[src/rtl/alu_issue.sv]
// alu_issue: sequences one request at a time through an external ALU
// (IDLE -> ISSUE -> CAPTURE -> RESP) and returns result/branch/error.
// Ports:
//   clk, rst_n                 clock, synchronous active-low reset
//   req_valid/ready/op/op1/op2 request handshake, opcode and operands
//   alu_ctrl/alu_a/alu_b       registered drive to the attached ALU
//   alu_result, alu_v/c/n/z    ALU result and flags, sampled in CAPTURE
//   rsp_valid/ready            response handshake
//   rsp_result/taken/err       architectural result, branch taken, bad op
//   ops_done                   wrapping count of completed responses
module alu_issue #(
   parameter int CNT_W = 16
) (
   input  logic             clk,
   input  logic             rst_n,
   input  logic             req_valid,
   output logic             req_ready,
   input  logic [3:0]       req_op,
   input  logic [31:0]      req_op1,
   input  logic [31:0]      req_op2,
   output logic [2:0]       alu_ctrl,
   output logic [31:0]      alu_a,
   output logic [31:0]      alu_b,
   input  logic [31:0]      alu_result,
   input  logic             alu_v,
   input  logic             alu_c,
   input  logic             alu_n,
   input  logic             alu_z,
   output logic             rsp_valid,
   input  logic             rsp_ready,
   output logic [31:0]      rsp_result,
   output logic             rsp_taken,
   output logic             rsp_err,
   output logic [CNT_W-1:0] ops_done
);

   typedef enum logic [1:0] {
      IDLE, ISSUE, CAPTURE, RESP
   } state_e;

   localparam logic [CNT_W-1:0] ONE = 1;

   state_e           state_q, state_d;
   logic [3:0]       op_q, op_d;
   logic [31:0]      op1_q, op1_d;
   logic [31:0]      op2_q, op2_d;
   logic [2:0]       ctrl_q, ctrl_d;
   logic [31:0]      a_q, a_d;
   logic [31:0]      b_q, b_d;
   logic [31:0]      res_q, res_d;
   logic             tkn_q, tkn_d;
   logic             err_q, err_d;
   logic [CNT_W-1:0] cnt_q, cnt_d;

   // The ALU subtracts as B-A, so compare/sub ops present swapped operands.
   // Result packs {ctrl, a, b}; illegal ops drive all zeros.
   function automatic logic [66:0] route(
      input logic [3:0]  op,
      input logic [31:0] x,
      input logic [31:0] y
   );
      logic [2:0] c;
      logic       sw;
      logic       ok;
      c  = 3'b000;
      sw = 1'b0;
      ok = 1'b1;
      unique case (op)
         4'd0: c = 3'b000;
         4'd1: begin c = 3'b001; sw = 1'b1; end
         4'd2: c = 3'b010;
         4'd3: c = 3'b011;
         4'd4: begin c = 3'b101; sw = 1'b1; end
         4'd5: begin c = 3'b001; sw = 1'b1; end
         4'd8, 4'd9, 4'd10,
         4'd11, 4'd12, 4'd13: begin
            c  = 3'b001;
            sw = 1'b1;
         end
         default: ok = 1'b0;
      endcase
      if (!ok)
         return 67'd0;
      else if (sw)
         return {c, y, x};
      else
         return {c, x, y};
   endfunction

   always_comb begin
      state_d = state_q;
      op_d    = op_q;
      op1_d   = op1_q;
      op2_d   = op2_q;
      ctrl_d  = 3'b000;
      a_d     = 32'd0;
      b_d     = 32'd0;
      res_d   = res_q;
      tkn_d   = tkn_q;
      err_d   = err_q;
      cnt_d   = cnt_q;
      unique case (state_q)
         IDLE: begin
            if (req_valid) begin
               state_d = ISSUE;
               op_d    = req_op;
               op1_d   = req_op1;
               op2_d   = req_op2;
               {ctrl_d, a_d, b_d} = route(req_op, req_op1, req_op2);
            end
         end
         ISSUE: begin
            state_d = CAPTURE;
            {ctrl_d, a_d, b_d} = route(op_q, op1_q, op2_q);
         end
         CAPTURE: begin
            state_d = RESP;
            res_d   = 32'd0;
            tkn_d   = 1'b0;
            err_d   = 1'b0;
            unique case (op_q)
               4'd0, 4'd1,
               4'd2, 4'd3: res_d = alu_result;
               4'd4:  res_d = {31'd0, alu_result[0]};
               4'd5:  res_d = {31'd0, ~alu_c};
               4'd8:  tkn_d = alu_z;
               4'd9:  tkn_d = ~alu_z;
               4'd10: tkn_d = alu_n ^ alu_v;
               4'd11: tkn_d = ~(alu_n ^ alu_v);
               4'd12: tkn_d = ~alu_c;
               4'd13: tkn_d = alu_c;
               default: err_d = 1'b1;
            endcase
         end
         RESP: begin
            if (rsp_ready) begin
               state_d = IDLE;
               res_d   = 32'd0;
               tkn_d   = 1'b0;
               err_d   = 1'b0;
               cnt_d   = cnt_q + ONE;
            end
         end
         default: state_d = IDLE;
      endcase
   end

   always_ff @(posedge clk) begin
      if (!rst_n) begin
         state_q <= IDLE;
         op_q    <= 4'd0;
         op1_q   <= 32'd0;
         op2_q   <= 32'd0;
         ctrl_q  <= 3'b000;
         a_q     <= 32'd0;
         b_q     <= 32'd0;
         res_q   <= 32'd0;
         tkn_q   <= 1'b0;
         err_q   <= 1'b0;
         cnt_q   <= '0;
      end else begin
         state_q <= state_d;
         op_q    <= op_d;
         op1_q   <= op1_d;
         op2_q   <= op2_d;
         ctrl_q  <= ctrl_d;
         a_q     <= a_d;
         b_q     <= b_d;
         res_q   <= res_d;
         tkn_q   <= tkn_d;
         err_q   <= err_d;
         cnt_q   <= cnt_d;
      end
   end

   assign req_ready  = (state_q == IDLE);
   assign rsp_valid  = (state_q == RESP);
   assign alu_ctrl   = ctrl_q;
   assign alu_a      = a_q;
   assign alu_b      = b_q;
   assign rsp_result = res_q;
   assign rsp_taken  = tkn_q;
   assign rsp_err    = err_q;
   assign ops_done   = cnt_q;

endmodule

[config.mk]
export PLATFORM = ihp-sg13g2
export DESIGN_NAME = alu_issue
export DESIGN_NICKNAME = d
export VERILOG_FILES = /design/src/rtl/alu_issue.sv
export SDC_FILE = /design/constraint.sdc
export NUM_CORES = 1
export LEC_CHECK = 0
export BUFFER_PORTS_ARGS = -buffer_cell sg13g2_buf_1
export CAP_MARGIN = 20
export CORE_MARGIN = 25
export CORE_UTILIZATION = 36
export CTS_CLUSTER_SIZE = 6
export DETAILED_ROUTE_END_ITERATION = 7
export MAX_ROUTING_LAYER = Metal4
export PLACE_DENSITY_LB_ADDON = 0.2
export SKIP_CTS_REPAIR_TIMING = 1
export SYNTH_ARGS = -nofsm -noshare
export SYNTH_HDL_FRONTEND = slang
export SYNTH_SLANG_ARGS = --single-unit
[constraint.sdc]
create_clock -name clk -period 1.5 [get_ports clk]
set_input_delay 0.225 -clock clk [delete_from_list [all_inputs] [get_ports clk]]
set_output_delay 0.225 -clock clk [all_outputs]
set_load 0.02 [all_outputs]
-- Word level (Yosys, flattened, before mapping)
Index checks and enable logic that the tools add are counted.
- bits in writable memories: 0
- memories: 0
- bits in latches: 0
- bits of input ports: 108
- output and inout port bits: 119
- register bits: 187
- word-level logic and storage cells: 91
- memory bits (read-only): 0
- bitwise gates (word level): 4
- reductions and logical operators: 15
- equal/unequal tests: 27
- add/sub/neg operators: 1
- divide/modulo/power cells: 0
- shifts and indexed selects: 0
- mux-type cells: 33
- multipliers: 0
- order comparisons: 0
- operators by type and width (cell ; count):
    $pmux W32 S2 ; 3
    $mux W67 ; 2
    $mux W64 ; 2
    $mux W32 ; 3
    $pmux W32 S3 ; 1
    $eq A4 B4 Y1 const B ; 12
    $pmux W3 S4 ; 2
    $reduce_or A12 Y1 ; 2
    $reduce_or A9 Y1 ; 2
    $add A16 B1 Y16 const B ; 1
    $eq A4 B2 Y1 const B ; 4
    $eq A4 B3 Y1 const B ; 4
    $reduce_or A8 Y1 ; 2
    $mux W1 ; 12
    $eq A4 B1 Y1 const B ; 2
    $logic_not A4 Y1 ; 2
    $pmux W2 S4 ; 1
    $reduce_and A2 Y1 ; 4
    $pmux W1 S6 ; 1
    $pmux W3 S2 ; 1
    $eq A2 B2 Y1 const B ; 2
    $mux W2 ; 2
    $pmux W1 S2 ; 2
    $reduce_or A4 Y1 ; 1
    other kinds (8) ; 10

-- Logic depth before layout (Yosys ltp)
Gate-level depths: netlist of the first run.
- depth after elaboration: 9
- mapped depth: 9
- mapped depth without buffers: 5

-- Worst setup path before layout of the first run
OpenSTA, ideal clock, no wires.
- path type: reg2reg
- start: reg state_q[0]
- end: reg cnt_q[15], in the netlist ops_done[15]
- cell stages (with the launch flop): 9
- required time: 1.377 ns
- arrival time: 1.185 ns
- period minus slack after synthesis: 1.307 ns
- path buffers: 3
- slack: 0.193 ns
- setup time: 0.123 ns
- cell sequence: dfrbpq_1 buf_16 and4_1 buf_8 and4_1 buf_8 nand4_1 or3_1 a21oi_2
- longest elaborated chain between the ends: 2
- RTL lines (item ; RTL line ; RTL):
    start, declared ; 43 ; state_e state_q, state_d;
    start signal, assigned ; 162 ; state_q <= state_d;
    $eq A2 B2 Y1 ; 102 ; unique case (state_q)
    $reduce_and A2 Y1 (no source line) ; - ;
    end signal, assigned ; 172 ; cnt_q <= cnt_d;
    end, declared ; 53 ; logic [CNT_W-1:0] cnt_q, cnt_d;
Every way passes these cells.
A chain may end at the register's enable or synchronous reset.

-- Worst setup path in the final report of the first run
- start: reg state_q[1]
- end: reg op2_q[23]
- longest elaborated chain between the ends: 2
- RTL lines (item ; RTL line ; RTL):
    $logic_not A2 Y1 ; 102 ;
    $reduce_and A2 Y1 (no source line) ; - ;
    end signal, assigned ; 165 ; op2_q <= op2_d;
    end, declared ; 46 ; logic [31:0] op2_q, op2_d;
Every way passes these cells.

==> reports/qor.csv, run 1 <==
metric,value,unit
status,finished with violations,
violations,fanout limit,
fmax,756,MHz
pre_cts_ws,0.0778,ns
r2r-start,state_q[1],
ys_ff_latch,187,
cp-end-kind,register,
clock_latency,0.38,ns
postRouteAntennaNets,0,
antenna_cells,0,
syn_area,0.0172,mm2
start_kind,register,
cp-endpoint,op2_q[23],
grt_pass1_wl,58400,um
startpoint,state_q[1],
p_per_area,610,mW/mm2
layout_common_cells,"buf_1 (328), dfrbpq_1 (187), tiehi (187)",
slowest_delay,0.26,ns
cts.sink_count,187,
finClkSkew,0.00815,ns
yosys.area.top_type,dfrbpq_1,
yosysUniqueCellTypes,29,
tap-cell-count,0,
drc_errors,0,
setup_slack,0.178,ns
path_clk_slew,0.03,ns
ys_seq_area_frac,0.533,
finalMaxSlewViolations,0,
fp.dieH,269,um
finalCritPeriodShare,0.881,
coreArea,0.0470,mm2
maxCapViolCount,0,
fin_crit,1.32,ns
dieArea,0.0721,mm2
setup_viol,0,
fin_nets,1595,
tns,0,ns
grt_overflow,0,
p_leak,1660,nW
cts_tree,done,
rrSetupSlack,0.18,ns
hold_viol,0,
ys_warn_count,1,
ir_drop,21.4,mV
netlist_top_cells_area,"dfrbpq_1 (53%), mux2_1 (14%), a21oi_1 (7.2%)",
portBuffers,226,
synth_top_area_frac,0.533,
cts_max_level,5,
io_pins,227,
final_common_cell,buf_1,
drv_fanout,1,
tightestPinTransition,0.244,ns
place_congestion,0.671,
dr_total_vias,7668,
slew_headroom,0.903,
area_growth,28.5,%
clockBufferDepth,3,
cp.required,1.76,ns
rsz0062_at_grt,no,
rows,57,
dr.first_iter.drc_count,326,
wl_per_cell,25.7,um
grt_max_degree,17,
cp_slowest_cell,dfrbpq_1,
postSynthAreaPerCell,17.6,um2
crit_type,reg -> reg,
hpwl,30500,um
cts_made_buffers,49,
routed_wirelength,38300,um
arrival,1.58,ns
grt_usage,0.0973,
viasPerCell,5.15,
antenna_found_initial,0,
dr.pass1.iters,4,
worstHoldPathType,in -> reg,
layout-drive-gt1-share,0.0564,
crit_fanout,8,
r2r_end,op2_q[23],
r2r_cells,7,
path_cells,nor2_2 -> nand2_1 -> buf_2 -> buf_4 -> buf_1 -> mux2_1 -> and2_1,
syn_inst,975,
first_global_vias,8380,
cts_root_buf,buf_8,
fp.dieW,269,um
initial_utilization,0.366,
-- registers in the layout (all words and copies together) (netlist names) --
| name | cells |
|---|---|
| op1_q | 32 |
| alu_ctrl | 3 |
| ops_done | 16 |
| rsp_result | 32 |
| rsp_err | 1 |
| alu_a | 32 |
| op2_q | 32 |
| rsp_taken | 1 |
| alu_b | 32 |
| state_q | 2 |
| op_q | 4 |
-- metrics by stage --
step                power (W)  cells  instance area (um2)  hold WS [ns]   util
finish                 0.0135   1490                22100        0.0439  0.470
global route           0.0140   1490                22100       0.00716  0.470
CTS                    0.0136   1490                22100        0.0117  0.470
detailed placement    0.00871   1436                20500         0.283  0.438
global placement      0.00869   1436                20500         0.283  0.438
floorplan             0.00821   1161                18500         0.297      -
-- Yosys cell counts --
| master | count |
|---|---|
| a21o_1 | 1 |
| a21oi_1 | 137 |
| a21oi_2 | 2 |
| a22oi_1 | 35 |
| and2_1 | 70 |
| and4_1 | 4 |
| buf_1 | 54 |
| buf_16 | 1 |
| buf_2 | 24 |
| buf_4 | 2 |
| buf_8 | 3 |
| dfrbpq_1 | 187 |
| inv_1 | 69 |
| mux2_1 | 128 |
| nand2_1 | 78 |
| nand2b_1 | 9 |
| nand3_1 | 15 |
| nand3b_1 | 1 |
| nand4_1 | 3 |
| nor2_1 | 56 |
| nor2_2 | 1 |
| nor2b_1 | 2 |
| nor4_1 | 2 |
| o21ai_1 | 69 |
| or2_1 | 1 |
| or3_1 | 2 |
| tiehi | 1 |
| xnor2_1 | 9 |
| xor2_1 | 9 |
-- worst min-delay path by stage --
stage | start | end | slack, ns | depth (start not counted)
after global routing | alu_result[6] | rsp_result[6] | 0.007 | 3
after CTS | alu_result[2] | rsp_result[2] | 0.01 | 3
after floorplan | rsp_ready | state_q[1] | 0.30 | 1
after global placement | rsp_taken | rsp_taken | 0.28 | 2
after detailed placement | rsp_taken | rsp_taken | 0.28 | 2
final | alu_result[31] | rsp_result[31] | 0.04 | 3
-- report_power, final --
part | total [W] | internal [W] | switching, W
registers | 0.00721 | 0.00711 | 0.0000971
logic | 0.00144 | 0.000619 | 0.000819
clock network | 0.00483 | 0.00318 | 0.00165
-- cell type report --
type,count,area (um2)
clock inverters,5,27.2
multi-input cells,634,6890
tie cells,187,1360
flip-flops and latches,187,9160
clock buffers,49,1500
inverters,69,376
repair buffers,359,2770
fillers,2820,24900
-- routing by layer --
| metal | global-route usage | wire, um | vias up |
|---|---|---|---|
| Metal5 | - | 0 | - |
| Metal4 | 0 | 421 | 0 |
| Metal3 | 0.117 | 17700 | 61 |
| Metal2 | 0.169 | 20200 | 3329 |
| Metal1 | - | - | 4278 |
-- worst max-delay path: cells and delay by family, from the launching register on --
family / cells / cell delay [ns]
simple gates: 3 / 0.21
buf+inv: 3 / 0.53
flops: 1 / 0.26
mux: 1 / 0.22
-- kinds of logic after synthesis --
group,after synthesis,share of synthesized area
other cells,1,0.000422
compound gates,244,0.133
xor+xnor,18,0.0152
flops,187,0.533
simple gates,244,0.117
mux,128,0.135
buf+inv,153,0.0658
No activity file was read; power rests on OpenSTA's default activity.
==> inputs of run 2 (changes only) <==
--- a/config.mk
+++ b/config.mk
@@ -9,2 +9,3 @@
 export CAP_MARGIN = 20
+export CORE_ASPECT_RATIO = 0.75
 export CORE_MARGIN = 25
==> constraint.sdc (replaced) <==
create_clock -name clk -period 1.5 [get_ports clk]
set_input_delay 0.15 -clock clk [delete_from_list [all_inputs] [get_ports clk]]
set_output_delay 0.15 -clock clk [all_outputs]
set_load 0.02 [all_outputs]
==> run 2 against run 1 <==
The run still ends with fanout limit unresolved. Final cell count increased by 1.5%. Core utilization increased by 1.9 points. Register-to-register slack got worse by 0.03 ns. Setup slack got worse by 0.027 ns. Worst hold slack got worse by 0.029 ns. Clock power decreased by 1%. Non-clock buffer count increased by 23. Largest power group unchanged.
==> reports/qor.csv, run 2 (synthesis results as in run 1) <==
metric,value,unit,change
layout_common_cells,"buf_1 (305), dfrbpq_1 (187), tiehi (187)",,
grt_usage,0.0959,,-0.00139
finClkSkew,0.00645,ns,-0.00170 ns
cts.sink_count,187,,unchanged
cts_max_level,5,,unchanged
viasPerCell,5.18,,+0.65%
rows,49,,-14%
routed_wirelength,39200,um,+2.2%
setup_viol,0,,unchanged
maxCapViolCount,0,,unchanged
wl_per_cell,25.9,um,+0.63%
ir_drop,10.5,mV,-51%
start_kind,register,,
area_growth,32.5,%,
antenna_found_initial,0,,unchanged
place_congestion,0.634,,-5.5%
fin_nets,1618,,+1.4%
fin_crit,1.35,ns,+0.0275 ns
final_area,0.0228,mm2,+3.2%
holdWs,0.0153,ns,-0.0285 ns
drv_fanout,1,,unchanged
tap-cell-count,0,,unchanged
io_pins,227,,unchanged
p_per_area,594,mW/mm2,-2.6%
rsz0062_at_grt,no,,
arrival,1.61,ns,+0.03 ns
cts_made_buffers,49,,unchanged
drc_errors,0,,unchanged
violations,fanout limit,,
dr.first_iter.drc_count,318,,-2.5%
layout-drive-gt1-share,0.0635,,+0.00707
tightestPinTransition,0.234,ns,-0.0100 ns
fmax,741,MHz,-2.0%
p_leak,1610,nW,-2.5%
antenna_cells,0,,unchanged
tns,0,ns,unchanged
pwr-share-clk,0.353,,-0.005
slew_headroom,0.907,,+0.00399
clock_latency,0.38,ns,about the same
final_common_cell,buf_1,,
crit_fanout,8,,unchanged
finalCritPeriodShare,0.900,,+0.0183
postRouteAntennaNets,0,,unchanged
intPower,0.0110,W,+0.89%
crit_type,reg -> reg,,
finalMaxSlewViolations,0,,unchanged
clockBufferDepth,3,,unchanged
portBuffers,226,,unchanged
dr.pass1.iters,5,,+1
switchingPower,0.00253,W,-1.3%
grt_max_degree,17,,unchanged
cts_root_buf,buf_8,,
power_frac_comb,0.114,,+0.007
status,finished with violations,,
path_clk_slew,0.03,ns,about the same
worstHoldPathType,in -> reg,,
cp-end-kind,register,,
first_global_vias,8312,,-0.81%
pwr-share-seq,0.533,,-0.002
hold_viol,0,,unchanged
fp.dieH,239,um,-11%
p_sw_frac,0.187,,-0.00333
dieArea,0.0723,mm2,+0.31%
cts_tree,done,,
initial_utilization,0.369,,+0.00288
dpl.cell_count,1426,,-0.70%
grt_overflow,0,,unchanged
fp.dieW,302,um,+13%
fin_util,0.489,,+0.0187
coreArea,0.0466,mm2,-0.78%
dr_total_vias,7837,,+2.2%
hpwl,31000,um,+1.5%
dpl_cell_area,0.0207,mm2,+0.79%
instances_no_fill,1513,,+1.5%
cp.required,1.76,ns,about the same
grt_pass1_wl,57700,um,-1.2%
run 2: cell count changes in the layout (fill, tap and decap cells not counted), sizes merged:
cell,delta
dlygate4sd3,+33
buf,-10
run 2: worst max-delay path, stage by stage (launching register included):
cell and delay, ns:
dfrbpq_1 0.26, nor2_2 0.11, nand2_1 0.08, buf_1 0.10, buf_2 0.15, buf_1 0.25, mux2_1 0.22, and2_1 0.08
run 2: metrics by stage:
stage | power (W) | setup slack (ns)
after floorplan | 0.00821 | 0.193
after global placement | 0.00875 | 0.187
after detailed placement | 0.00876 | 0.162
after CTS | 0.0136 | 0.150
after global routing | 0.0140 | 0.0214
final | 0.0135 | 0.150
run 2: layer usage:
metal / wire [um] / vias to the layer above / track usage
Metal4: 569 / 0 / 0
Metal2: 21700 / 3423 / 0.171
Metal3: 16900 / 93 / 0.113
Metal5: 0 / - / -
Metal1: - / 4321 / -
run 2: final cells by class:
cell class | instances | area (um2)
Inverter | 69 | 376
Clock buffer | 49 | 1500
Timing Repair Buffer | 382 | 3470
Multi-Input combinational cell | 634 | 6890
Fill cell | 2743 | 23800
Tie cell | 187 | 1360
Clock inverter | 5 | 27.2
Sequential cell | 187 | 9160
run 2: path summary, 6_finish.rpt:
| path | depth (start not counted) | to | startpoint | slack (ns) |
|---|---|---|---|---|
| min | 3 | op_q[3] | req_op[3] | 0.02 |
| min reg2reg | 2 | rsp_taken | rsp_taken | 0.29 |
| max | 7 | op2_q[3] | state_q[0] | 0.15 |
| max reg2reg | 7 | op2_q[3] | state_q[0] | 0.15 |
run 2: power by group through the flow:
stage | combinational, W | clock (W) | sequential, W
5_1_grt | 0.00171 | 0.00510 | 0.00723
3_3_place_gp | 0.00148 | 0 | 0.00727
3_5_place_dp | 0.00149 | 0 | 0.00727
2_1_floorplan | 0.000890 | 0 | 0.00732
6_report | 0.00155 | 0.00478 | 0.00721
4_1_cts | 0.00150 | 0.00488 | 0.00721
==> inputs of run 3 (changes only) <==
Settings changed: CORE_UTILIZATION 36 to 45.
==> run 3 against run 2 <==
Via count increased by 1.4%. Setup slack got worse by 0.021 ns. Core utilization increased by 12 points. Global-route usage rose by 1.7 points. Critical endpoint is now op1_q[31]. The run still ends with fanout limit unresolved. Combinational power down 3%. Count of clock-buffer cells in the layout unchanged.
==> reports/qor.csv, run 3 (synthesis results as in run 1) <==
metric,value,unit,change
instances_no_fill,1522,,+0.59%
io_pins,227,,unchanged
postRouteAntennaNets,0,,unchanged
status,finished with violations,,
start_kind,register,,
cts_tree,done,,
crit_type,reg -> reg,,
path_clk_slew,0.03,ns,about the same
dr.first_iter.drc_count,352,,+11%
tns,0,ns,unchanged
cts_made_buffers,49,,unchanged
cts_max_level,5,,unchanged
fp.dieW,276,um,-8.8%
startpoint,state_q[1],,
cts.sink_count,187,,unchanged
p_leak,1060,nW,-34%
cp.required,1.76,ns,about the same
first_global_vias,8307,,-0.060%
clockBufferDepth,3,,unchanged
place_congestion,0.665,,+4.9%
fin_nets,1627,,+0.56%
ir_drop,8.14,mV,-22%
power,0.0134,W,-0.65%
cts_root_buf,buf_8,,
r2r-start,state_q[1],,
arrival,1.63,ns,+0.02 ns
dieArea,0.0604,mm2,-16%
portBuffers,226,,unchanged
nFillCells,1947,,-29%
hold_viol,0,,unchanged
grt_usage,0.113,,+0.0167
pre_cts_ws,0.0994,ns,-0.0627 ns
finalMaxSlewViolations,0,,unchanged
initial_utilization,0.459,,+0.0901
tightestPinTransition,0.219,ns,-0.0153 ns
setup_slack,0.129,ns,-0.0213 ns
maxCapViolCount,0,,unchanged
coreArea,0.0374,mm2,-20%
cp-end-kind,register,,
drv_fanout,1,,unchanged
holdWs,0.0165,ns,+0.00115 ns
area_growth,31.6,%,
crit_fanout,8,,unchanged
dpl.cell_count,1435,,+0.63%
violations,fanout limit,,
fp.dieH,219,um,-8.4%
wl_per_cell,25.2,um,-2.7%
finalCritPeriodShare,0.914,,+0.0142
rsz0062_at_grt,no,,
grt_pass1_wl,57400,um,-0.53%
layout_common_cells,"buf_1 (319), dfrbpq_1 (187), tiehi (187)",,
dr.pass1.iters,4,,-1
final_common_cell,buf_1,,
slew_headroom,0.913,,+0.00610
min_from,alu_result[20],,
dr_total_vias,7943,,+1.4%
fmax,729,MHz,-1.6%
grt_overflow,0,,unchanged
clock_latency,0.37,ns,about the same
drc_errors,0,,unchanged
p_per_area,594,mW/mm2,about the same
grt_max_degree,17,,unchanged
fin_crit,1.37,ns,+0.0213 ns
worstHoldPathType,in -> reg,,
layout-drive-gt1-share,0.0604,,-0.00300
antenna_found_initial,0,,unchanged
tap-cell-count,0,,unchanged
finClkSkew,0.00741,ns,+0.000963 ns
viasPerCell,5.22,,+0.75%
antenna_cells,0,,unchanged
setup_viol,0,,unchanged
hpwl,30400,um,-2.1%
rows,44,,-10%
routed_wirelength,38300,um,-2.1%
## run 3: cell types whose count changed in the layout (fill, tap and decap cells not counted)
cell / delta
buf_4: -3
buf_2: +9
nand2_1: -1
buf_8: -9
buf_1: +14
buf_16: -2
nand2_2: +1
## run 3: stage by stage
stage,util,instance area [um2]
final,0.604,22600
after detailed placement,0.549,20500
after global routing,0.604,22600
after CTS,0.590,22100
after global placement,0.548,20500
after floorplan,-,18500
## run 3: path summary, 6_finish.rpt
path	cells past startpoint	to	slack [ns]
setup / recovery	7	op1_q[31]	0.13
hold / removal	3	rsp_result[20]	0.02
setup reg to reg	7	op1_q[31]	0.13
hold reg to reg	2	rsp_taken	0.29
## run 3: where the power goes
part | switching, W | internal [W]
Combinational | 0.000837 | 0.000673
Sequential | 0.000100 | 0.00711
Clock | 0.00155 | 0.00317
Total | 0.00249 | 0.0110
## run 3: worst max-delay path, cell delays in order, from the launching register on
cell and delay (ns):
dfrbpq_1 0.26, nor2_2 0.07, nand2_1 0.06, buf_1 0.17, buf_1 0.19, buf_1 0.23
mux2_1 0.21, and2_1 0.07
## run 3: area by class of cell
type                    instances  area [um2]  share of cell area
tie cells                     187        1360              0.0600
flip-flops and latches        187        9160               0.405
inverters                      69         376              0.0166
clock inverters                 5        27.2             0.00120
repair buffers                391        3300               0.146
multi-input cells             634        6890               0.305
clock buffers                  49        1500              0.0665
## run 3: layer usage
layer / wire, um / global-route usage / vias to the layer above
Metal5: 0 / - / -
Metal1: - / - / 4331
Metal3: 16000 / 0.126 / 122
Metal2: 21600 / 0.208 / 3490
Metal4: 787 / 0 / 0
